The PDK used here is ASAP7 with modified .lib files: the timing, capacitance and power values were changed, while the .lef, .gds and wire RC files are unchanged. All results below are for the modified .lib, and differ from what the original PDK gives.

### src/rtl/conv2d_window_scheduler_if.sv
// rtl/conv2d_window_scheduler_if.sv - control, memory and core bus of the 3x3 window scheduler
// master: the scheduler; slave: host, BRAMs and convolution core.
interface conv2d_window_scheduler_if #(
  parameter int ADDR_W = 16
);
  logic              start;
  logic              busy;
  logic              done;
  logic              err;
  logic              wgt_rd_en;
  logic [3:0]        wgt_addr;
  logic [7:0]        wgt_data;
  logic              pix_rd_en;
  logic [ADDR_W-1:0] pix_addr;
  logic [7:0]        pix_data;
  logic              conv_valid_in;
  logic [71:0]       conv_win;
  logic [71:0]       conv_wgt;
  logic [15:0]       conv_result;
  logic              conv_valid_out;
  logic              out_we;
  logic [ADDR_W-1:0] out_addr;
  logic [15:0]       out_data;

  modport master (
    input  start, wgt_data, pix_data, conv_result, conv_valid_out,
    output busy, done, err, wgt_rd_en, wgt_addr, pix_rd_en, pix_addr,
           conv_valid_in, conv_win, conv_wgt, out_we, out_addr, out_data
  );

  modport slave (
    output start, wgt_data, pix_data, conv_result, conv_valid_out,
    input  busy, done, err, wgt_rd_en, wgt_addr, pix_rd_en, pix_addr,
           conv_valid_in, conv_win, conv_wgt, out_we, out_addr, out_data
  );
endinterface

### src/rtl/conv2d_window_scheduler.sv
// rtl/conv2d_window_scheduler.sv - sequences 3x3 windows of a feature map through a 9-MAC core
// Loads weights once, then fetch/issue/wait/write per valid output position (stride 1, no padding).
module conv2d_window_scheduler #(
  parameter int IMG_W   = 8,
  parameter int IMG_H   = 8,
  parameter int ADDR_W  = 16,
  parameter int TIMEOUT = 16
) (
  input  logic                      clk,
  input  logic                      rst,
  conv2d_window_scheduler_if.master bus
);

  localparam int XW      = $clog2(IMG_W);
  localparam int YW      = $clog2(IMG_H);
  localparam int CNT_MAX = (TIMEOUT > 10) ? TIMEOUT : 10;
  localparam int CW      = $clog2(CNT_MAX + 1);

  localparam logic [XW-1:0] OX_LAST  = XW'(IMG_W - 3);
  localparam logic [YW-1:0] OY_LAST  = YW'(IMG_H - 3);
  localparam logic [CW-1:0] CNT_RD   = CW'(8);
  localparam logic [CW-1:0] CNT_FILL = CW'(9);
  localparam logic [CW-1:0] CNT_TMO  = CW'(TIMEOUT - 1);

  typedef enum logic [2:0] {
    S_IDLE, S_LOAD_W, S_FETCH, S_ISSUE, S_WAIT, S_WRITE, S_DONE
  } state_t;

  state_t        state_q, state_d;
  logic [CW-1:0] cnt_q, cnt_d;
  logic [XW-1:0] ox_q, ox_d;
  logic [YW-1:0] oy_q, oy_d;
  logic [71:0]   win_q, win_d;
  logic [71:0]   wgt_q, wgt_d;
  logic [15:0]   res_q, res_d;
  logic          err_q, err_d;

  logic              rd_phase;
  logic              cap_phase;
  logic [3:0]        k_rd;
  logic [3:0]        k_cap;
  logic [1:0]        k_row;
  logic [1:0]        k_col;
  logic              last_pos;
  logic              wait_tmo;
  logic              wgt_rd;
  logic              pix_rd;
  logic [ADDR_W-1:0] pix_addr_c;
  logic [ADDR_W-1:0] out_addr_c;

  // The same counter indexes read issue (k) and, one cycle later, capture (k-1).
  assign rd_phase  = (cnt_q <= CNT_RD);
  assign cap_phase = (cnt_q != '0);
  assign k_rd      = cnt_q[3:0];
  assign k_cap     = cnt_q[3:0] - 4'd1;
  assign last_pos  = (ox_q == OX_LAST) && (oy_q == OY_LAST);
  assign wait_tmo  = (cnt_q == CNT_TMO) && !bus.conv_valid_out;

  always_comb begin
    k_row = 2'd0;
    k_col = 2'd0;
    if (k_rd >= 4'd6) begin
      k_row = 2'd2;
      k_col = 2'(k_rd - 4'd6);
    end else if (k_rd >= 4'd3) begin
      k_row = 2'd1;
      k_col = 2'(k_rd - 4'd3);
    end else begin
      k_col = k_rd[1:0];
    end
  end

  assign pix_addr_c = ADDR_W'((32'(oy_q) + 32'(k_row)) * 32'(IMG_W) + 32'(ox_q) + 32'(k_col));
  assign out_addr_c = ADDR_W'(32'(oy_q) * 32'(IMG_W - 2) + 32'(ox_q));

  always_ff @(posedge clk or posedge rst) begin
    if (rst) begin
      state_q <= S_IDLE;
    end else begin
      state_q <= state_d;
    end
  end

  always_comb begin
    state_d = state_q;
    case (state_q)
      S_IDLE:   if (bus.start) state_d = S_LOAD_W;
      S_LOAD_W: if (cnt_q == CNT_FILL) state_d = S_FETCH;
      S_FETCH:  if (cnt_q == CNT_FILL) state_d = S_ISSUE;
      S_ISSUE:  state_d = S_WAIT;
      S_WAIT: begin
        if (bus.conv_valid_out) state_d = S_WRITE;
        else if (wait_tmo)      state_d = S_DONE;
      end
      S_WRITE:  state_d = last_pos ? S_DONE : S_FETCH;
      S_DONE:   state_d = S_IDLE;
      default:  state_d = S_IDLE;
    endcase
  end

  always_comb begin
    cnt_d = '0;
    ox_d  = ox_q;
    oy_d  = oy_q;
    win_d = win_q;
    wgt_d = wgt_q;
    res_d = res_q;
    err_d = err_q;
    // Counter restarts on every state change; it measures time spent in the current state.
    if ((state_d == state_q) &&
        (state_q == S_LOAD_W || state_q == S_FETCH || state_q == S_WAIT)) begin
      cnt_d = cnt_q + 1'b1;
    end
    case (state_q)
      S_IDLE: begin
        if (bus.start) begin
          ox_d  = '0;
          oy_d  = '0;
          err_d = 1'b0;
        end
      end
      S_LOAD_W: if (cap_phase) wgt_d[int'(k_cap)*8 +: 8] = bus.wgt_data;
      S_FETCH:  if (cap_phase) win_d[int'(k_cap)*8 +: 8] = bus.pix_data;
      S_WAIT: begin
        if (bus.conv_valid_out) res_d = bus.conv_result;
        else if (wait_tmo)      err_d = 1'b1;
      end
      S_WRITE: begin
        if (ox_q == OX_LAST) begin
          ox_d = '0;
          oy_d = last_pos ? '0 : oy_q + 1'b1;
        end else begin
          ox_d = ox_q + 1'b1;
        end
      end
      default: ;
    endcase
  end

  always_ff @(posedge clk or posedge rst) begin
    if (rst) begin
      cnt_q <= '0;
      ox_q  <= '0;
      oy_q  <= '0;
      win_q <= '0;
      wgt_q <= '0;
      res_q <= '0;
      err_q <= 1'b0;
    end else begin
      cnt_q <= cnt_d;
      ox_q  <= ox_d;
      oy_q  <= oy_d;
      win_q <= win_d;
      wgt_q <= wgt_d;
      res_q <= res_d;
      err_q <= err_d;
    end
  end

  assign wgt_rd = (state_q == S_LOAD_W) && rd_phase;
  assign pix_rd = (state_q == S_FETCH) && rd_phase;

  always_comb begin
    bus.busy          = (state_q != S_IDLE);
    bus.done          = (state_q == S_DONE);
    bus.err           = err_q;
    bus.wgt_rd_en     = wgt_rd;
    bus.wgt_addr      = wgt_rd ? k_rd : 4'd0;
    bus.pix_rd_en     = pix_rd;
    bus.pix_addr      = pix_rd ? pix_addr_c : '0;
    bus.conv_valid_in = (state_q == S_ISSUE);
    bus.conv_win      = win_q;
    bus.conv_wgt      = wgt_q;
    bus.out_we        = (state_q == S_WRITE);
    bus.out_addr      = (state_q == S_WRITE) ? out_addr_c : '0;
    bus.out_data      = res_q;
  end

endmodule
### src/flat_wrapper.sv
// flat-port wrapper written by rule: the top's interface ports become plain ports
module conv2d_window_scheduler_flat 
#(
  parameter int IMG_W   = 8,
  parameter int IMG_H   = 8,
  parameter int ADDR_W  = 16,
  parameter int TIMEOUT = 16
)
  (clk, rst, bus_start, bus_wgt_data, bus_pix_data, bus_conv_result, bus_conv_valid_out, bus_busy, bus_done, bus_err, bus_wgt_rd_en, bus_wgt_addr, bus_pix_rd_en, bus_pix_addr, bus_conv_valid_in, bus_conv_win, bus_conv_wgt, bus_out_we, bus_out_addr, bus_out_data);
  conv2d_window_scheduler_if #(.ADDR_W(ADDR_W)) bus_i ();
  input  logic clk;
  input  logic rst;
  input wire logic [$bits(bus_i.start)-1:0] bus_start;
  input wire logic [$bits(bus_i.wgt_data)-1:0] bus_wgt_data;
  input wire logic [$bits(bus_i.pix_data)-1:0] bus_pix_data;
  input wire logic [$bits(bus_i.conv_result)-1:0] bus_conv_result;
  input wire logic [$bits(bus_i.conv_valid_out)-1:0] bus_conv_valid_out;
  output wire logic [$bits(bus_i.busy)-1:0] bus_busy;
  output wire logic [$bits(bus_i.done)-1:0] bus_done;
  output wire logic [$bits(bus_i.err)-1:0] bus_err;
  output wire logic [$bits(bus_i.wgt_rd_en)-1:0] bus_wgt_rd_en;
  output wire logic [$bits(bus_i.wgt_addr)-1:0] bus_wgt_addr;
  output wire logic [$bits(bus_i.pix_rd_en)-1:0] bus_pix_rd_en;
  output wire logic [$bits(bus_i.pix_addr)-1:0] bus_pix_addr;
  output wire logic [$bits(bus_i.conv_valid_in)-1:0] bus_conv_valid_in;
  output wire logic [$bits(bus_i.conv_win)-1:0] bus_conv_win;
  output wire logic [$bits(bus_i.conv_wgt)-1:0] bus_conv_wgt;
  output wire logic [$bits(bus_i.out_we)-1:0] bus_out_we;
  output wire logic [$bits(bus_i.out_addr)-1:0] bus_out_addr;
  output wire logic [$bits(bus_i.out_data)-1:0] bus_out_data;
  assign bus_i.start = bus_start;
  assign bus_i.wgt_data = bus_wgt_data;
  assign bus_i.pix_data = bus_pix_data;
  assign bus_i.conv_result = bus_conv_result;
  assign bus_i.conv_valid_out = bus_conv_valid_out;
  assign bus_busy = bus_i.busy;
  assign bus_done = bus_i.done;
  assign bus_err = bus_i.err;
  assign bus_wgt_rd_en = bus_i.wgt_rd_en;
  assign bus_wgt_addr = bus_i.wgt_addr;
  assign bus_pix_rd_en = bus_i.pix_rd_en;
  assign bus_pix_addr = bus_i.pix_addr;
  assign bus_conv_valid_in = bus_i.conv_valid_in;
  assign bus_conv_win = bus_i.conv_win;
  assign bus_conv_wgt = bus_i.conv_wgt;
  assign bus_out_we = bus_i.out_we;
  assign bus_out_addr = bus_i.out_addr;
  assign bus_out_data = bus_i.out_data;
  conv2d_window_scheduler #(.IMG_W(IMG_W), .IMG_H(IMG_H), .ADDR_W(ADDR_W), .TIMEOUT(TIMEOUT)) u_core (.clk(clk), .rst(rst), .bus(bus_i));
endmodule
### config.mk
export PLATFORM = asap7
export DESIGN_NAME = conv2d_window_scheduler_flat
export DESIGN_NICKNAME = d
export VERILOG_FILES = /design/src/rtl/conv2d_window_scheduler_if.sv /design/src/rtl/conv2d_window_scheduler.sv /design/src/flat_wrapper.sv
export SDC_FILE = /design/constraint.sdc
export NUM_CORES = 1
export LEC_CHECK = 0
export BUFFER_PORTS_ARGS = -buffer_cell BUFx2_ASAP7_75t_R
export CAP_MARGIN = 20
export CORE_MARGIN = 1.5
export CORE_UTILIZATION = 55
export CORNER = WC
export CTS_BUF_LIST = BUFx16f_ASAP7_75t_R
export DETAILED_ROUTE_END_ITERATION = 6
export GPL_TIMING_DRIVEN = 0
export PLACE_DENSITY = 0.83
export SETUP_SLACK_MARGIN = 2.0
export SLEW_MARGIN = 20
export SYNTH_ARGS = -nofsm -noshare
export SYNTH_HDL_FRONTEND = slang
export SYNTH_SLANG_ARGS = --single-unit
export WC_NLDM_LIB_FILES = /design/modified/asap7sc7p5t_AO_RVT_SS_nldm_211120.lib /design/modified/asap7sc7p5t_INVBUF_RVT_SS_nldm_220122.lib /design/modified/asap7sc7p5t_OA_RVT_SS_nldm_211120.lib /design/modified/asap7sc7p5t_SIMPLE_RVT_SS_nldm_211120.lib /design/modified/asap7sc7p5t_SEQ_RVT_SS_nldm_220123.lib
### constraint.sdc
# times in ps, capacitances in fF
create_clock -name clk -period 990 [get_ports clk]
set_input_delay 198 -clock clk [delete_from_list [all_inputs] [get_ports clk]]
set_output_delay 198 -clock clk [all_outputs]
set_load 5 [all_outputs]
### asap7_excerpts/config.mk
# Some lines of asap7/config.mk
# A value set with ?= is a default, which the design's own settings replace.
export DONT_USE_CELLS          = *x1p*_ASAP7* *xp*_ASAP7*
export DONT_USE_CELLS          += SDF* ICG*
export IO_PLACER_H             ?= M4
export IO_PLACER_V             ?= M5
export MIN_ROUTING_LAYER       ?= M2
export MIN_CLK_ROUTING_LAYER   ?= M4
export MAX_ROUTING_LAYER       ?= M7
### asap7_excerpts/tech.lef
# Some lines of asap7/lef/asap7_tech_1x_201209.lef
LAYER M1
  TYPE ROUTING ;
  DIRECTION VERTICAL ;
  PITCH 0.036 ;
  WIDTH 0.018 ;
END M1
LAYER M2
  TYPE ROUTING ;
  DIRECTION HORIZONTAL ;
  WIDTH 0.018 ;
  PITCH 0.045 0.036 ;
END M2
LAYER M3
  TYPE ROUTING ;
  DIRECTION VERTICAL ;
  PITCH 0.036 ;
  WIDTH 0.018 ;
END M3
LAYER M4
  TYPE ROUTING ;
  DIRECTION HORIZONTAL ;
  PITCH 0.048 ;
  WIDTH 0.024 ;
END M4
LAYER M5
  TYPE ROUTING ;
  DIRECTION VERTICAL ;
  PITCH 0.048 ;
  WIDTH 0.024 ;
END M5
LAYER M6
  TYPE ROUTING ;
  DIRECTION HORIZONTAL ;
  PITCH 0.064 ;
  WIDTH 0.032 ;
END M6
LAYER M7
  TYPE ROUTING ;
  DIRECTION VERTICAL ;
  PITCH 0.064 ;
  WIDTH 0.032 ;
  TYPE ROUTING ;
  DIRECTION VERTICAL ;
END M7
# Some lines of asap7/lef/asap7sc7p5t_28_R_1x_220121a.lef
SITE asap7sc7p5t
  CLASS CORE ;
  SIZE 0.054 BY 0.270 ;
END asap7sc7p5t
### asap7_excerpts/setRC.tcl
# Some lines of asap7/setRC.tcl
# Resistance in kohm and capacitance in fF, per um of wire. Final timing uses extracted values instead.
set_layer_rc -layer M2 -resistance 4.62311E-02 -capacitance 1.84542E-01
set_layer_rc -layer M3 -resistance 3.63251E-02 -capacitance 1.53955E-01
set_layer_rc -layer M4 -resistance 2.03083E-02 -capacitance 1.89434E-01
set_layer_rc -layer M5 -resistance 1.93005E-02 -capacitance 1.71593E-01
set_layer_rc -layer M6 -resistance 1.18619E-02 -capacitance 1.76146E-01
set_layer_rc -layer M7 -resistance 1.25311E-02 -capacitance 1.47030E-01
set_wire_rc -signal -resistance 3.23151E-02 -capacitance 1.73323E-01
set_wire_rc -clock -resistance 5.13971E-02 -capacitance 1.44549E-01
### asap7_excerpts/modified/cells.lib
/* modified .lib (not the original values) */
/* An excerpt, not the whole library; the values are the modified ones that the flow read. Cells:
   for some kinds of gate, the type with the most total area after synthesis of run 1. Some cells of
   the worst setup path after synthesis of run 1 are included. Delay tables are given for some arcs
   of that path, cut to the rows and columns near its slews and loads. Of an arc's conditions, only
   those that set its delay on the path are kept. Further tables are examples, with their first few
   index points only. Units and nominal conditions, the same in each file, are given once.
   Everything else is left out. */
/* /design/modified/asap7sc7p5t_AO_RVT_SS_nldm_211120.lib (modified) */
library (asap7sc7p5t_AO_RVT_SS_nldm_211120) {
  delay_model : table_lookup;
  capacitive_load_unit (1,ff);
  leakage_power_unit : "1pW";
  time_unit : "1ps";
  voltage_unit : "1V";
  nom_voltage : 0.63;
  lu_table_template (delay_template_7x7_x1) {
    variable_1 : input_net_transition;
    variable_2 : total_output_net_capacitance;
  }
  power_lut_template (power_template_7x7_x1) {
    variable_1 : input_transition_time;
    variable_2 : total_output_net_capacitance;
  }
  cell (AO21x1_ASAP7_75t_R) {
    area : 0.08748;
    leakage_power () {
      value : 1164.77;
    }
    pin (Y) {
      direction : output;
      function : "(A1 * A2) + (B)";
      timing () {
        related_pin : "A1";
        timing_sense : positive_unate;
        timing_type : combinational;
        cell_fall (delay_template_7x7_x1) {
          index_1 ("20, 40, 80");
          index_2 ("0.72, 1.44, 2.88");
          values ( \
            "21.3892, 24.2966, 29.2992", \
            "25.1615, 28.0871, 33.095", \
            "30.7476, 33.8055, 38.9422" \
          );
        }
      }
      internal_power () {
        related_pin : "B";
        when : "(!A1 * !A2)";
        rise_power (power_template_7x7_x1) {
          index_1 ("5, 10");
          index_2 ("0.72, 1.44");
          values ( \
            "0.0677053, 0.0699263", \
            "0.0657441, 0.0680511" \
          );
        }
      }
    }
    pin (A1) {
      direction : input;
      capacitance : 0.432185;
    }
    pin (A2) {
      direction : input;
      capacitance : 0.443732;
    }
    pin (B) {
      direction : input;
      capacitance : 0.444478;
    }
  }
}
/* /design/modified/asap7sc7p5t_INVBUF_RVT_SS_nldm_220122.lib (modified) */
library (asap7sc7p5t_INVBUF_RVT_SS_nldm_211120) {
  lu_table_template (delay_template_7x7_x1) {
    variable_1 : input_net_transition;
    variable_2 : total_output_net_capacitance;
  }
  cell (BUFx2_ASAP7_75t_R) {
    area : 0.0729;
    leakage_power () {
      value : 1112.68;
    }
    pin (Y) {
      direction : output;
      function : "A";
      timing () {
        related_pin : "A";
        timing_sense : positive_unate;
        timing_type : combinational;
        cell_rise (delay_template_7x7_x1) {
          index_1 ("20, 40");
          index_2 ("2.88, 5.76, 11.52, 23.04");
          values ( \
            "30.2465, 38.5623, 54.6358, 86.4567", \
            "36.1165, 44.44, 60.4413, 92.2703" \
          );
        }
      }
    }
    pin (A) {
      direction : input;
      capacitance : 0.592605;
    }
  }
  cell (INVx1_ASAP7_75t_R) {
    area : 0.04374;
    leakage_power () {
      value : 282.863;
    }
    pin (Y) {
      direction : output;
      function : "!A";
      timing () {
        related_pin : "A";
        timing_sense : negative_unate;
        timing_type : combinational;
        cell_rise (delay_template_7x7_x1) {
          index_1 ("5, 10");
          index_2 ("0.72, 1.44");
          values ( \
            "9.43923, 13.8921", \
            "11.1202, 15.6038" \
          );
        }
      }
    }
    pin (A) {
      direction : input;
      capacitance : 0.480376;
    }
  }
}
/* /design/modified/asap7sc7p5t_OA_RVT_SS_nldm_211120.lib (modified) */
library (asap7sc7p5t_OA_RVT_SS_nldm_211120) {
  lu_table_template (delay_template_7x7_x1) {
    variable_1 : input_net_transition;
    variable_2 : total_output_net_capacitance;
  }
  cell (OAI21x1_ASAP7_75t_R) {
    area : 0.11664;
    leakage_power () {
      value : 859.144;
    }
    pin (Y) {
      direction : output;
      function : "(!A1 * !A2) + (!B)";
      timing () {
        related_pin : "A1";
        timing_sense : negative_unate;
        timing_type : combinational;
        cell_rise (delay_template_7x7_x1) {
          index_1 ("5, 10, 20");
          index_2 ("0.72, 1.44");
          values ( \
            "10.5785, 13.8518", \
            "11.566, 14.8238", \
            "13.6839, 16.9499" \
          );
        }
      }
    }
    pin (A1) {
      direction : input;
      capacitance : 0.997393;
    }
    pin (A2) {
      direction : input;
      capacitance : 0.848136;
    }
    pin (B) {
      direction : input;
      capacitance : 1.13253;
    }
  }
}
/* /design/modified/asap7sc7p5t_SIMPLE_RVT_SS_nldm_211120.lib (modified) */
library (asap7sc7p5t_SIMPLE_RVT_SS_nldm_211120) {
  lu_table_template (delay_template_7x7_x1) {
    variable_1 : input_net_transition;
    variable_2 : total_output_net_capacitance;
  }
  power_lut_template (power_template_7x7_x1) {
    variable_1 : input_transition_time;
    variable_2 : total_output_net_capacitance;
  }
  cell (AND3x1_ASAP7_75t_R) {
    area : 0.08748;
    leakage_power () {
      value : 964.992;
    }
    pin (Y) {
      direction : output;
      function : "(A * B * C)";
      internal_power () {
        related_pin : "C";
        rise_power (power_template_7x7_x1) {
          index_1 ("5, 10");
          index_2 ("0.72, 1.44, 2.88");
          values ( \
            "0.0743093, 0.0770707, 0.07991", \
            "0.0725359, 0.0752359, 0.0780724" \
          );
        }
      }
    }
    pin (A) {
      direction : input;
      capacitance : 0.609021;
    }
    pin (B) {
      direction : input;
      capacitance : 0.567358;
    }
    pin (C) {
      direction : input;
      capacitance : 0.566481;
    }
  }
  cell (AND4x1_ASAP7_75t_R) {
    area : 0.10206;
    pin (Y) {
      direction : output;
      function : "(A * B * C * D)";
      timing () {
        related_pin : "D";
        timing_sense : positive_unate;
        timing_type : combinational;
        cell_rise (delay_template_7x7_x1) {
          index_1 ("40, 80");
          index_2 ("0.72, 1.44");
          values ( \
            "54.2721, 61.3398", \
            "60.1559, 67.4653" \
          );
        }
      }
    }
    pin (A) {
      direction : input;
      capacitance : 0.613898;
    }
    pin (B) {
      direction : input;
      capacitance : 0.567145;
    }
    pin (C) {
      direction : input;
      capacitance : 0.563113;
    }
    pin (D) {
      direction : input;
      capacitance : 0.584394;
    }
  }
  cell (FAx1_ASAP7_75t_R) {
    area : 0.20412;
    leakage_power () {
      value : 1178.37;
    }
    pin (CON) {
      direction : output;
      function : "(!A * !B) + (!A * !CI) + (!B * !CI)";
      timing () {
        related_pin : "B";
        timing_sense : negative_unate;
        timing_type : combinational;
        when : "(A * !CI)";
        cell_fall (delay_template_7x7_x1) {
          index_1 ("10, 20");
          index_2 ("1.44, 2.88");
          values ( \
            "19.5187, 27.7302", \
            "21.6301, 29.7994" \
          );
        }
      }
    }
    pin (SN) {
      direction : output;
      function : "(A * B * !CI) + (A * !B * CI) + (!A * B * CI) + (!A * !B * !CI)";
    }
    pin (A) {
      direction : input;
      capacitance : 1.47965;
    }
    pin (B) {
      direction : input;
      capacitance : 1.619;
    }
    pin (CI) {
      direction : input;
      capacitance : 1.22857;
    }
  }
  cell (NAND2x1_ASAP7_75t_R) {
    area : 0.08748;
    leakage_power () {
      value : 693.532;
    }
    pin (Y) {
      direction : output;
      function : "(!A) + (!B)";
      timing () {
        related_pin : "A";
        timing_sense : negative_unate;
        timing_type : combinational;
        cell_rise (delay_template_7x7_x1) {
          index_1 ("10, 20");
          index_2 ("0.72, 1.44, 2.88");
          values ( \
            "10.8904, 14.0285, 20.1455", \
            "13.2094, 16.3285, 22.4457" \
          );
        }
      }
    }
    pin (A) {
      direction : input;
      capacitance : 0.721421;
    }
    pin (B) {
      direction : input;
      capacitance : 0.721066;
    }
  }
  cell (NOR2x1_ASAP7_75t_R) {
    area : 0.08748;
    leakage_power () {
      value : 595.113;
    }
    pin (Y) {
      direction : output;
      function : "(!A * !B)";
      timing () {
        related_pin : "A";
        timing_sense : negative_unate;
        timing_type : combinational;
        cell_rise (delay_template_7x7_x1) {
          index_1 ("5, 10, 20");
          index_2 ("0.72, 1.44");
          values ( \
            "14.363, 19.1526", \
            "16.0441, 20.8692", \
            "18.9543, 23.8155" \
          );
        }
      }
    }
    pin (A) {
      direction : input;
      capacitance : 0.817978;
    }
    pin (B) {
      direction : input;
      capacitance : 0.831419;
    }
  }
  cell (OR3x1_ASAP7_75t_R) {
    area : 0.08748;
    leakage_power () {
      value : 1009.46;
    }
    pin (Y) {
      direction : output;
      function : "(A) + (B) + (C)";
    }
    pin (A) {
      direction : input;
      capacitance : 0.609589;
    }
    pin (B) {
      direction : input;
      capacitance : 0.567102;
    }
    pin (C) {
      direction : input;
      capacitance : 0.567681;
    }
  }
  cell (OR5x1_ASAP7_75t_R) {
    area : 0.11664;
    pin (Y) {
      direction : output;
      function : "(A) + (B) + (C) + (D) + (E)";
      timing () {
        related_pin : "C";
        timing_sense : positive_unate;
        timing_type : combinational;
        cell_fall (delay_template_7x7_x1) {
          index_1 ("40, 80, 160");
          index_2 ("0.72, 1.44, 2.88");
          values ( \
            "80.8646, 88.6599, 100.957", \
            "88.0147, 95.8635, 108.139", \
            "98.1331, 106.332, 119.196" \
          );
        }
      }
    }
    pin (A) {
      direction : input;
      capacitance : 0.536194;
    }
    pin (B) {
      direction : input;
      capacitance : 0.48256;
    }
    pin (C) {
      direction : input;
      capacitance : 0.480845;
    }
    pin (D) {
      direction : input;
      capacitance : 0.482266;
    }
    pin (E) {
      direction : input;
      capacitance : 0.523554;
    }
  }
  cell (TIEHIx1_ASAP7_75t_R) {
    area : 0.04374;
    leakage_power () {
      value : 0.744823;
    }
    pin (H) {
      direction : output;
      function : "1";
    }
  }
  cell (XNOR2x2_ASAP7_75t_R) {
    area : 0.16038;
    leakage_power () {
      value : 1935.18;
    }
    pin (Y) {
      direction : output;
      function : "(A * B) + (!A * !B)";
      timing () {
        related_pin : "A";
        timing_sense : positive_unate;
        timing_type : combinational;
        when : "B";
        cell_rise (delay_template_7x7_x1) {
          index_1 ("5, 10");
          index_2 ("1.44, 2.88, 5.76");
          values ( \
            "32.5482, 38.5549, 48.9336", \
            "33.8989, 39.9078, 50.2875" \
          );
        }
      }
    }
    pin (A) {
      direction : input;
      capacitance : 0.956322;
    }
    pin (B) {
      direction : input;
      capacitance : 0.910318;
    }
  }
}
/* /design/modified/asap7sc7p5t_SEQ_RVT_SS_nldm_220123.lib (modified) */
library (asap7sc7p5t_SEQ_RVT_SS_nldm_220123) {
  lu_table_template (delay_template_7x7) {
    variable_1 : input_net_transition;
    variable_2 : total_output_net_capacitance;
  }
  power_lut_template (passive_power_template_7x1) {
    variable_1 : input_transition_time;
  }
  cell (DFFASRHQNx1_ASAP7_75t_R) {
    area : 0.37908;
    leakage_power () {
      value : 1721.89;
    }
    pin (QN) {
      direction : output;
      function : "IQN";
      timing () {
        related_pin : "CLK";
        timing_sense : non_unate;
        timing_type : rising_edge;
        cell_rise (delay_template_7x7) {
          index_1 ("5, 10");
          index_2 ("1.44, 2.88");
          values ( \
            "50.9606, 59.1849", \
            "52.0931, 60.3151" \
          );
        }
      }
    }
    pin (CLK) {
      direction : input;
      capacitance : 0.381904;
      internal_power () {
        when : "(!D * !RESETN * !SETN * !QN)";
        rise_power (passive_power_template_7x1) {
          index_1 ("5, 10");
          values ( \
            "0.203777, 0.202268" \
          );
        }
      }
    }
    pin (D) {
      direction : input;
      capacitance : 0.464474;
    }
    pin (RESETN) {
      direction : input;
      capacitance : 0.619542;
    }
    pin (SETN) {
      direction : input;
      capacitance : 0.903241;
    }
    ff (IQN,IQNN) {
      clear : "!SETN";
      clocked_on : "CLK";
      next_state : "!D";
      preset : "!RESETN";
    }
  }
}
Results with the modified .lib:
Use of the excerpt's cells after synthesis of run 1
Instances and area
  DFFASRHQNx1: count 175, area 66.339 sq um
  AO21x1: count 157, area 13.734 sq um
  AND3x1: count 152, area 13.297 sq um
  INVx1: count 198, area 8.661 sq um
  BUFx2: count 57, area 4.155 sq um
  NAND2x1: count 28, area 2.449 sq um
  OAI21x1: count 21, area 2.449 sq um
  NOR2x1: count 23, area 2.012 sq um
  XNOR2x2: count 7, area 1.123 sq um
  AND4x1: count 7, area 0.714 sq um
  OR3x1: count 8, area 0.700 sq um
  FAx1: count 2, area 0.408 sq um
  OR5x1: count 2, area 0.233 sq um
  TIEHIx1: count 1, area 0.044 sq um
  other types (19): count 73, area 7.523 sq um
  all cells: count 911, area 123.843 sq um

Worst setup path after synthesis of run 1, arc by arc
No wires, ideal clock.
Launch
  path type: register to output
  clock arrival at the launching flip-flop: 0.0 ps
Arcs
  DFFASRHQNx1: arc CLK -> QN, edge in and out rise -> rise, input slew 0.0 ps, fanout 5, load 2.86 fF, arc delay 57.9 ps
  BUFx2: arc A -> Y, edge in and out rise -> rise, input slew 37.7 ps, fanout 10, load 6.16 fF, arc delay 44.9 ps
  AND4x1: arc D -> Y, edge in and out rise -> rise, input slew 42.3 ps, fanout 1, load 0.59 fF, arc delay 53.4 ps
  BUFx2: arc A -> Y, edge in and out rise -> rise, input slew 23.5 ps, fanout 10, load 5.69 fF, arc delay 39.4 ps
  BUFx2: arc A -> Y, edge in and out rise -> rise, input slew 39.4 ps, fanout 10, load 5.86 fF, arc delay 44.5 ps
  AO21x1: arc B -> Y, edge in and out rise -> rise, input slew 40.6 ps, fanout 1, load 1.62 fF, arc delay 23.3 ps
  FAx1: arc B -> CON, edge in and out rise -> fall, input slew 19.0 ps, fanout 3, load 2.26 fF, arc delay 26.1 ps
  OR5x1: arc C -> Y, edge in and out fall -> fall, input slew 40.5 ps, fanout 2, load 1.31 fF, arc delay 87.3 ps
  AO21x1: arc A1 -> Y, edge in and out fall -> fall, input slew 36.2 ps, fanout 3, load 1.68 fF, arc delay 28.2 ps
  NAND2x1: arc A -> Y, edge in and out fall -> rise, input slew 15.5 ps, fanout 2, load 1.56 fF, arc delay 15.8 ps
  AND3x1: arc C -> Y, edge in and out rise -> rise, input slew 21.5 ps, fanout 1, load 5.00 fF, arc delay 73.9 ps
At the end point
  data arrival time: 494.7 ps
  data required time: 792.0 ps
  slack: 297.3 ps

Results with the modified .lib:
==> run metrics, run 1 <==
WP data arrival=612 ps; number of global-route vias before repair=8874; Seq/Total Area, Yosys=0.5357; Clock transition at path regs=16 ps; Worst setup SP type=flip-flop; Skew-Pair Late Insertion Delay=77 ps; synthesized area=about 120 sq um; most frequent cell after synthesis=INVx1; power per cell area=5054 nW/um^2; Post-CTS Hold Fix Bufs=0; CTS tree=done; Min Clock Period, post-route=810.1 ps; most frequent cell on the critical path=BUFx2; crit path cell chain=BUFx2 > AND4x1 > BUFx2 > BUFx2 > AO21x1 > FAx1 > OR5x1 > AO21x1 > NAND2x1 > AND3x1 > BUFx2; FILL cells=1151; leading area contributor after synthesis=DFFASRHQNx1; Reg area=66.34 sq um; pin count of the biggest net entering global routing=31; hpwl dp=roughly 2400 um; Synth Flop Type=DFFASRHQNx1; RSZ-0062 raised after global routing=false; pre-CTS setup slack=about 260 ps; slew at the pin closest to its max-slew limit=132.8 ps; DRT Pass-1 Iters=4; FMAX=1234 MHz; final worst-path setup slack=approximately 180 ps; GRT Overall Usage=0.1161; status=finished clean; n_diodes=0; grt total ovfl=0; crit path kind=reg2out; final WL=~3200 um; Ports=239; R2R cell count=6; Worst Hold Class=reg2reg; skew final=~9.4 ps; Worst setup EP type=primary output; H-tree levels=4; first-pass GRT wire length=a little under 5000 um; slew margin rel.=0.5851; setup TNS=0 ps; drt wl/cell=2.150 um; Post-CTS Setup Inserts=0; Die W=~18 um; Initial Utilization=0.5575; worst reg2reg path startpoint=u_core.cnt_q[1]; clk root buf=BUFx16f; CP top delay family=simple AND/OR/NAND/NOR gates; DIE AREA=324.2 sq um; CP max FO=10; GP Congestion=about 0.57; IO Port Bufs=approximately 220; Final Hold Vio Count=0; Critical-path top delay cell=OR5x1; flip-flop and latch count after synthesis=175; Clock Sinks=175; Worst Hold Slack=47.54 ps; asr flop ratio synth=1.000; hold depth=1; share of the synthesized area in the top cell type=0.5357; Distinct cells, synth=33; Final Util=0.7220; r2r setup slk=586 ps; nets=1385; part of the cycle the worst path needs=0.8183; Final Power=approximately 0.8 mW; terminus of the critical flop-to-flop path=u_core.bus.conv_wgt[55]; VDD IR max=2.324 mV; DRC violations left=0; Num CTS Buffers=17; ratio of cells with drive above 1 in the final layout=0.2811; synth warn=1; multi-input logic area=43.90 sq um; synth cell count leaders=INVx1 (198), DFFASRHQNx1 (175), AO21x1 (157); average size of a mapped cell=~0.14 sq um; CP required=792 ps; Placeable Area=222.1 sq um; Post-CTS Resized=0; worst path bufs/invs=4; FP Rows=55; CP max stage delay=between 90 and 100 ps; synthesis-to-layout area growth=29.50%; Die H=between 15 and 20 um; hold endpoint=u_core.bus.err; Slew Viols, Final=0; Lkg Pwr=932.8 nW; Via density=6.666; post-synthesis cell count=911; Setup-failing EPs final=0; Vias=9792; Antenna Nets Post-Route=0; CTS Buffer Depth=2; 1st-iter DRT viols=roughly 150; top post-synthesis cells by area=DFFASRHQNx1 (54%), AO21x1 (11%), AND3x1 (11%); maxcap violations=0; Worst Min Path Start=u_core.bus.err
==> worst max path at each step <==
stage / from / end / slack [ps] / cells past startpoint
after floorplan: rst / u_core.bus.conv_wgt[0] / 108 / 1
after global placement: rst / u_core.bus.conv_win[44] / -101 / 2
after detailed placement: u_core.cnt_q[3] / bus_pix_addr[6] / 259 / 11
after CTS: u_core.cnt_q[3] / bus_pix_addr[6] / 179 / 11
after global routing: u_core.cnt_q[3] / bus_pix_addr[6] / 163 / 11
final: u_core.cnt_q[3] / bus_pix_addr[6] / 180 / 11
==> metrics by stage <==
stage,cell area [sq um],cells
after floorplan,132.2,1103
after global placement,151.4,1432
after detailed placement,153.0,1438
after CTS,160.4,1469
after global routing,160.4,1469
final,160.4,1469
==> per-layer routing <==
layer	part of all wire	track usage	wire, um	vias to the layer above
M4	0.14	0.03650	430	150
M2	0.32	0.2563	1007	5241
M1	-	-	-	3558
M6	0.00063	0	2	0
M3	0.51	0.2453	1605	841
M7	0	0	0	-
M5	0.036	0.02918	113	2
==> registers in the layout, summed over array words and instances (netlist names) <==
name / count
u_core.bus.conv_wgt: 72
u_core.bus.conv_win: 72
u_core.bus.err: 1
u_core.bus.out_data: 16
u_core.cnt_q: 5
u_core.ox_q: 3
u_core.oy_q: 3
u_core.state_q: 3
==> where the power goes <==
part           leakage [nW]  internal (mW)  switching, mW  total (mW)
Clock                  79.9         0.0976         0.0689       0.167
Combinational           681          0.142          0.258       0.401
Sequential              172          0.219         0.0240       0.243
==> cell families (layout without fill, tap and decap cells) <==
family                     after synthesis  after routing  synth area share
DFF                                    175            175            0.5357
xor gates and xnor gates                 9              9           0.01166
buffers and inverters                  264            520            0.1091
adders and majority gates                3              3          0.004356
AOI/OAI and AO/OA                      211            211            0.1613
other                                    2            194         0.0007064
and+or+nand+nor                        247            247            0.1772
==> cell usage in the layout (no fill, tap or decap), types with 8 or more instances in the layout <==
master       netlist  routed
AO21x1           157     157
OA21x2            23      23
BUFx16f            0      17
AND3x1           152     152
DFFASRHQNx1      175     175
TIEHIx1            1     175
OAI21x1           21      21
INVx1            198     198
BUFx2             57     276
OR3x1              8       8
NAND2x1           28      28
NOR2x1            23      23
TIELOx1            1      19
AND2x2            17      17
==> final cells by class <==
type / count / share of cell area
buffer: 63 / 0.02918
clock buffer: 17 / 0.03400
tie: 194 / 0.05291
clock inverter: 14 / 0.01209
timing repair buffer: 225 / 0.1092
tap: 110 / 0.02000
multi-input combinational: 470 / 0.2737
sequential: 175 / 0.4136
inverter: 201 / 0.05527
No activity file was read; power rests on OpenSTA's default activity.
==> run 2: changes to the inputs <==
Settings changed: CORE_UTILIZATION 55 to 49, PLACE_DENSITY 0.83 to 0.78.
Clock period 990 ps to 692 ps, I/O delays scaled along.
Results with the modified .lib:
==> run metrics, run 2 (synthesized netlist as in run 1, its figures left out) <==
status=finished clean; IO Port Bufs=approximately 220; nets=1388; r2r setup slk=294 ps; RSZ-0062 raised after global routing=false; terminus of the critical flop-to-flop path=u_core.bus.conv_wgt[0]; slew margin rel.=0.5887; first-pass GRT wire length=4810 um; Antenna Nets Post-Route=0; setup TNS=0 ps; power per cell area=7218 nW/um^2; skew final=6.253 ps; Die W=between 15 and 20 um; Worst setup EP type=primary output; Skew-Pair Late Insertion Delay=74 ps; Worst Min Path Start=u_core.bus.err; hpwl dp=2392 um; Final Non-Filler Cells=about 1500; Final Power=roughly 1.2 mW; post-route design area=162.0 sq um; GP Congestion=0.5525; placed instance count=1442; drt wl/cell=2.127 um; DRT M2 WL=1085 um; n_diodes=0; Die H=between 15 and 20 um; Clock Sinks=between 150 and 200; part of the cycle the worst path needs=0.9635; FMAX=1500 MHz; Clock transition at path regs=15 ps; Min Clock Period, post-route=666.7 ps; Final Hold Vio Count=0; CP required=554 ps; pin count of the biggest net entering global routing=43; M4 WL=a little under 400 um; maxcap violations=0; Via density=6.642; crit path kind=reg2out; Ports=around 240; Setup-failing EPs final=0; CP max FO=10; area of placed instances=152.9 sq um; 1st-iter DRT viols=286; WP data arrival=528 ps; Worst setup SP type=flip-flop; hold endpoint=u_core.bus.err; Vias=9823; FP Rows=between 50 and 60; hold depth=1; Worst Hold Slack=47.41 ps; Lkg Pwr=944.4 nW; final WL=approximately 3100 um; grt total ovfl=0; CTS tree=done; H-tree levels=4; Post-CTS Hold Fix Bufs=0; number of global-route vias before repair=8662; ratio of cells with drive above 1 in the final layout=0.2854; CTS Buffer Depth=2; Worst Hold Class=reg2reg; VDD IR max=3.665 mV; slew at the pin closest to its max-slew limit=131.6 ps; commonest non-fill, non-tap cell in the layout=BUFx2; Num CTS Buffers=17; worst reg2reg path startpoint=u_core.state_q[0]; DIE AREA=357.1 sq um; Slew Viols, Final=0; clk root buf=BUFx16f; Placeable Area=248.6 sq um; R2R cell count=7; M3 wire len=1570 um; highest-count cells in the layout ignoring fill and taps=BUFx2 (275), INVx1 (196), DFFASRHQNx1 (175), TIEHIx1 (175), AO21x1 (157); Initial Utilization=0.4981; synthesis-to-layout area growth=30.80%; GRT Overall Usage=0.1045; DRT Pass-1 Iters=4; DRC violations left=0
## run 2: worst max-delay path by stage
| stage | from | endpoint | cells after the start |
|---|---|---|---|
| floorplan | u_core.cnt_q[3] | bus_pix_addr[6] | 10 |
| global placement | u_core.cnt_q[3] | bus_pix_addr[6] | 11 |
| detailed placement | u_core.cnt_q[3] | bus_pix_addr[6] | 11 |
| CTS | u_core.cnt_q[3] | bus_pix_addr[6] | 10 |
| global route | u_core.cnt_q[3] | bus_pix_addr[6] | 11 |
| finish | u_core.cnt_q[3] | bus_pix_addr[6] | 11 |
## run 2: report_power, final
| part | switching [mW] | internal [mW] | leakage [nW] |
|---|---|---|---|
| logic | 0.368 | 0.207 | 691 |
| registers | 0.0342 | 0.313 | 172 |
| clock network | 0.104 | 0.142 | 81.7 |
| total | 0.505 | 0.663 | 944 |
## run 2: final cells by class
class                           count  area (sq um)
Tie cell                          194         8.486
Timing Repair Buffer              229         17.70
Sequential cell                   175         66.34
Fill cell                        1321         86.63
Clock buffer                       17         5.453
Multi-Input combinational cell    470         43.96
Tap cell                          116         3.383
Clock inverter                     15         2.814
Inverter                          201         8.938
Buffer                             62         4.913
## run 2: through the flow
stage	worst slack [ps]	utilization
2_1_floorplan	58.90	-
3_3_place_gp	20.11	0.6098
3_5_place_dp	17.67	0.6152
4_1_cts	2.587	0.6487
5_1_grt	5.587	0.6515
6_report	25.26	0.6515
## run 2: what timing repair did
action	in CTS	in global routing
setup buffers	0	6
setup endpoints to repair	4	2
gates resized for setup	9	9
pin swaps	0	2
## run 2: routing by layer
metal  part of all wire  global-route usage
M7                    0                   0
M6                    0                   0
M5                0.031             0.02500
M4                 0.12             0.03160
M3                 0.50              0.2147
M2                 0.34              0.2400
## run 2: critical path, cell delays in order, from the launching register on
cell and delay (ps):
DFFASRHQNx1 63, BUFx4f 37, INVx2 26, OR2x2 40, AOI22x1 16, NOR2x1 28, FAx1 31, OR5x1 92
AO21x1 29, NAND2x1 17, AND3x1 42, BUFx3 33
==> run 3: changes to the inputs <==
Settings changed: CELL_PAD_IN_SITES_DETAIL_PLACEMENT set to 0, CELL_PAD_IN_SITES_GLOBAL_PLACEMENT set to 1, CORE_UTILIZATION 49 to 39, PLACE_DENSITY 0.78 to unset, PLACE_DENSITY_LB_ADDON set to 0.1.
Results with the modified .lib:
==> run metrics, run 3 (synthesized netlist as in run 1, its figures left out) <==
Placeable Area=between 300 and 400 sq um; Vias=9552; IO Port Bufs=219; part of the cycle the worst path needs=0.9655; setup TNS=0 ps; slew margin rel.=0.5520; ratio of cells with drive above 1 in the final layout=0.2856; CTS Buffer Depth=2; Post-CTS Hold Fix Bufs=0; Setup-failing EPs final=0; Slew Viols, Final=0; Min Clock Period, post-route=668.1 ps; Worst Min Path Start=u_core.bus.conv_wgt[24]; Worst setup EP type=primary output; Die H=about 21 um; worst reg2reg path startpoint=u_core.cnt_q[0]; status=finished clean; FMAX=roughly 1500 MHz; first-pass GRT wire length=roughly 5000 um; FP Rows=between 60 and 70; VDD IR max=3.099 mV; GP Congestion=0.5557; H-tree levels=4; Final Hold Vio Count=0; WP data arrival=530 ps; Worst Hold Class=reg2reg; maxcap violations=0; RSZ-0062 raised after global routing=false; CP required=554 ps; Clock Sinks=175; nets=between 1000 and 1500; power per cell area=7147 nW/um^2; DIE AREA=433.4 sq um; Die W=about 21 um; r2r setup slk=269 ps; Initial Utilization=0.3972; final WL=3265 um; R2R cell count=8; Via density=6.402; terminus of the critical flop-to-flop path=u_core.bus.conv_wgt[0]; Ports=around 240; n_diodes=0; grt total ovfl=0; crit path kind=reg2out; hold endpoint=u_core.bus.conv_wgt[24]; Worst setup SP type=flip-flop; drt wl/cell=between 2 and 2.5 um; Final Util=0.5172; Skew-Pair Late Insertion Delay=76 ps; Lkg Pwr=940.4 nW; Final Power=1.153 mW; Clock transition at path regs=18 ps; highest-count cells in the layout ignoring fill and taps=BUFx2 (278), INVx1 (195), DFFASRHQNx1 (175), TIEHIx1 (175), AO21x1 (157); clk root buf=BUFx16f; CP max FO=10; pin count of the biggest net entering global routing=54; CTS tree=done; hpwl dp=2450 um; number of global-route vias before repair=8713; GRT Overall Usage=0.09018; commonest non-fill, non-tap cell in the layout=BUFx2; Antenna Nets Post-Route=0; skew final=8.165 ps; DRT Pass-1 Iters=4; slew at the pin closest to its max-slew limit=143.4 ps; Num CTS Buffers=17; DRC violations left=0; synthesis-to-layout area growth=30.22%; hold depth=1; 1st-iter DRT viols=186
## run 3: changes by cell type in the layout (fill, tap and decap cells not counted), moves of 2 or more
cell / before / now
BUFx24: 0 / 2
BUFx2: 275 / 278
INVx6: 4 / 6
CKINVDCx6p67: 3 / 0
BUFx16f: 21 / 18
## run 3: repair_timing
action                                  CTS  global route
gates resized for setup                  10             4
endpoints found under the setup margin    4             2
setup buffers                             5             3
pin swaps                                 1             1
## run 3: critical path, stage by stage (launching register included)
cell	delay (ps)
DFFASRHQNx1	66
BUFx4f	41
NOR2x2	26
OR2x2	42
AOI22x1	20
NOR2x1	24
FAx1	37
NOR2x1	34
AND2x2	44
OAI21x1	11
AO21x1	26
AND3x1	41
BUFx2	38
## run 3: final cells by class
cell class                 count  area, sq um
fill                        1876        150.5
sequential                   175        66.34
multi-input combinational    470        43.96
timing repair buffer         230        17.74
inverter                     201        8.938
tie                          194        8.486
clock buffer                  17        5.453
buffer                        61        4.768
tap                          130        3.791
clock inverter                14        1.793
## run 3: metrics by stage
step	cells	area, sq um	worst slack, ps	hold WS, ps
floorplan	1103	132.3	58.90	45.49
detailed placement	1455	153.3	12.44	48.12
global placement	1452	152.0	14.20	47.75
global route	1492	161.3	2.156	48.89
CTS	1489	160.9	2.614	48.18
finish	1492	161.3	23.90	47.73
## run 3: report_power, final
group / switching, mW / total (mW) / internal, mW
registers: 0.0325 / 0.349 / 0.316
clock network: 0.0999 / 0.240 / 0.140
logic: 0.361 / 0.564 / 0.202
total: 0.494 / 1.15 / 0.658
## run 3: worst max-delay path by stage
stage                    startpoint              end  depth (start not counted)
global route        u_core.cnt_q[1]  bus_pix_addr[4]                         12
finish              u_core.cnt_q[1]  bus_pix_addr[4]                         12
CTS                 u_core.cnt_q[0]  bus_pix_addr[6]                         10
global placement    u_core.cnt_q[3]  bus_pix_addr[6]                         11
floorplan           u_core.cnt_q[3]  bus_pix_addr[6]                         10
detailed placement  u_core.cnt_q[3]  bus_pix_addr[6]                         11
## run 3: routing by layer
| layer | routed length (um) | part of all wire | vias to the layer above | GRT usage |
|---|---|---|---|---|
| M4 | 315 | 0.096 | 161 | 0.03370 |
| M3 | 1577 | 0.48 | 585 | 0.1830 |
| M2 | 1228 | 0.38 | 5242 | 0.1975 |
| M7 | 0 | 0 | - | 0 |
| M5 | 144 | 0.044 | 0 | 0.02674 |
| M1 | - | - | 3564 | - |
| M6 | 0 | 0 | 0 | 0 |
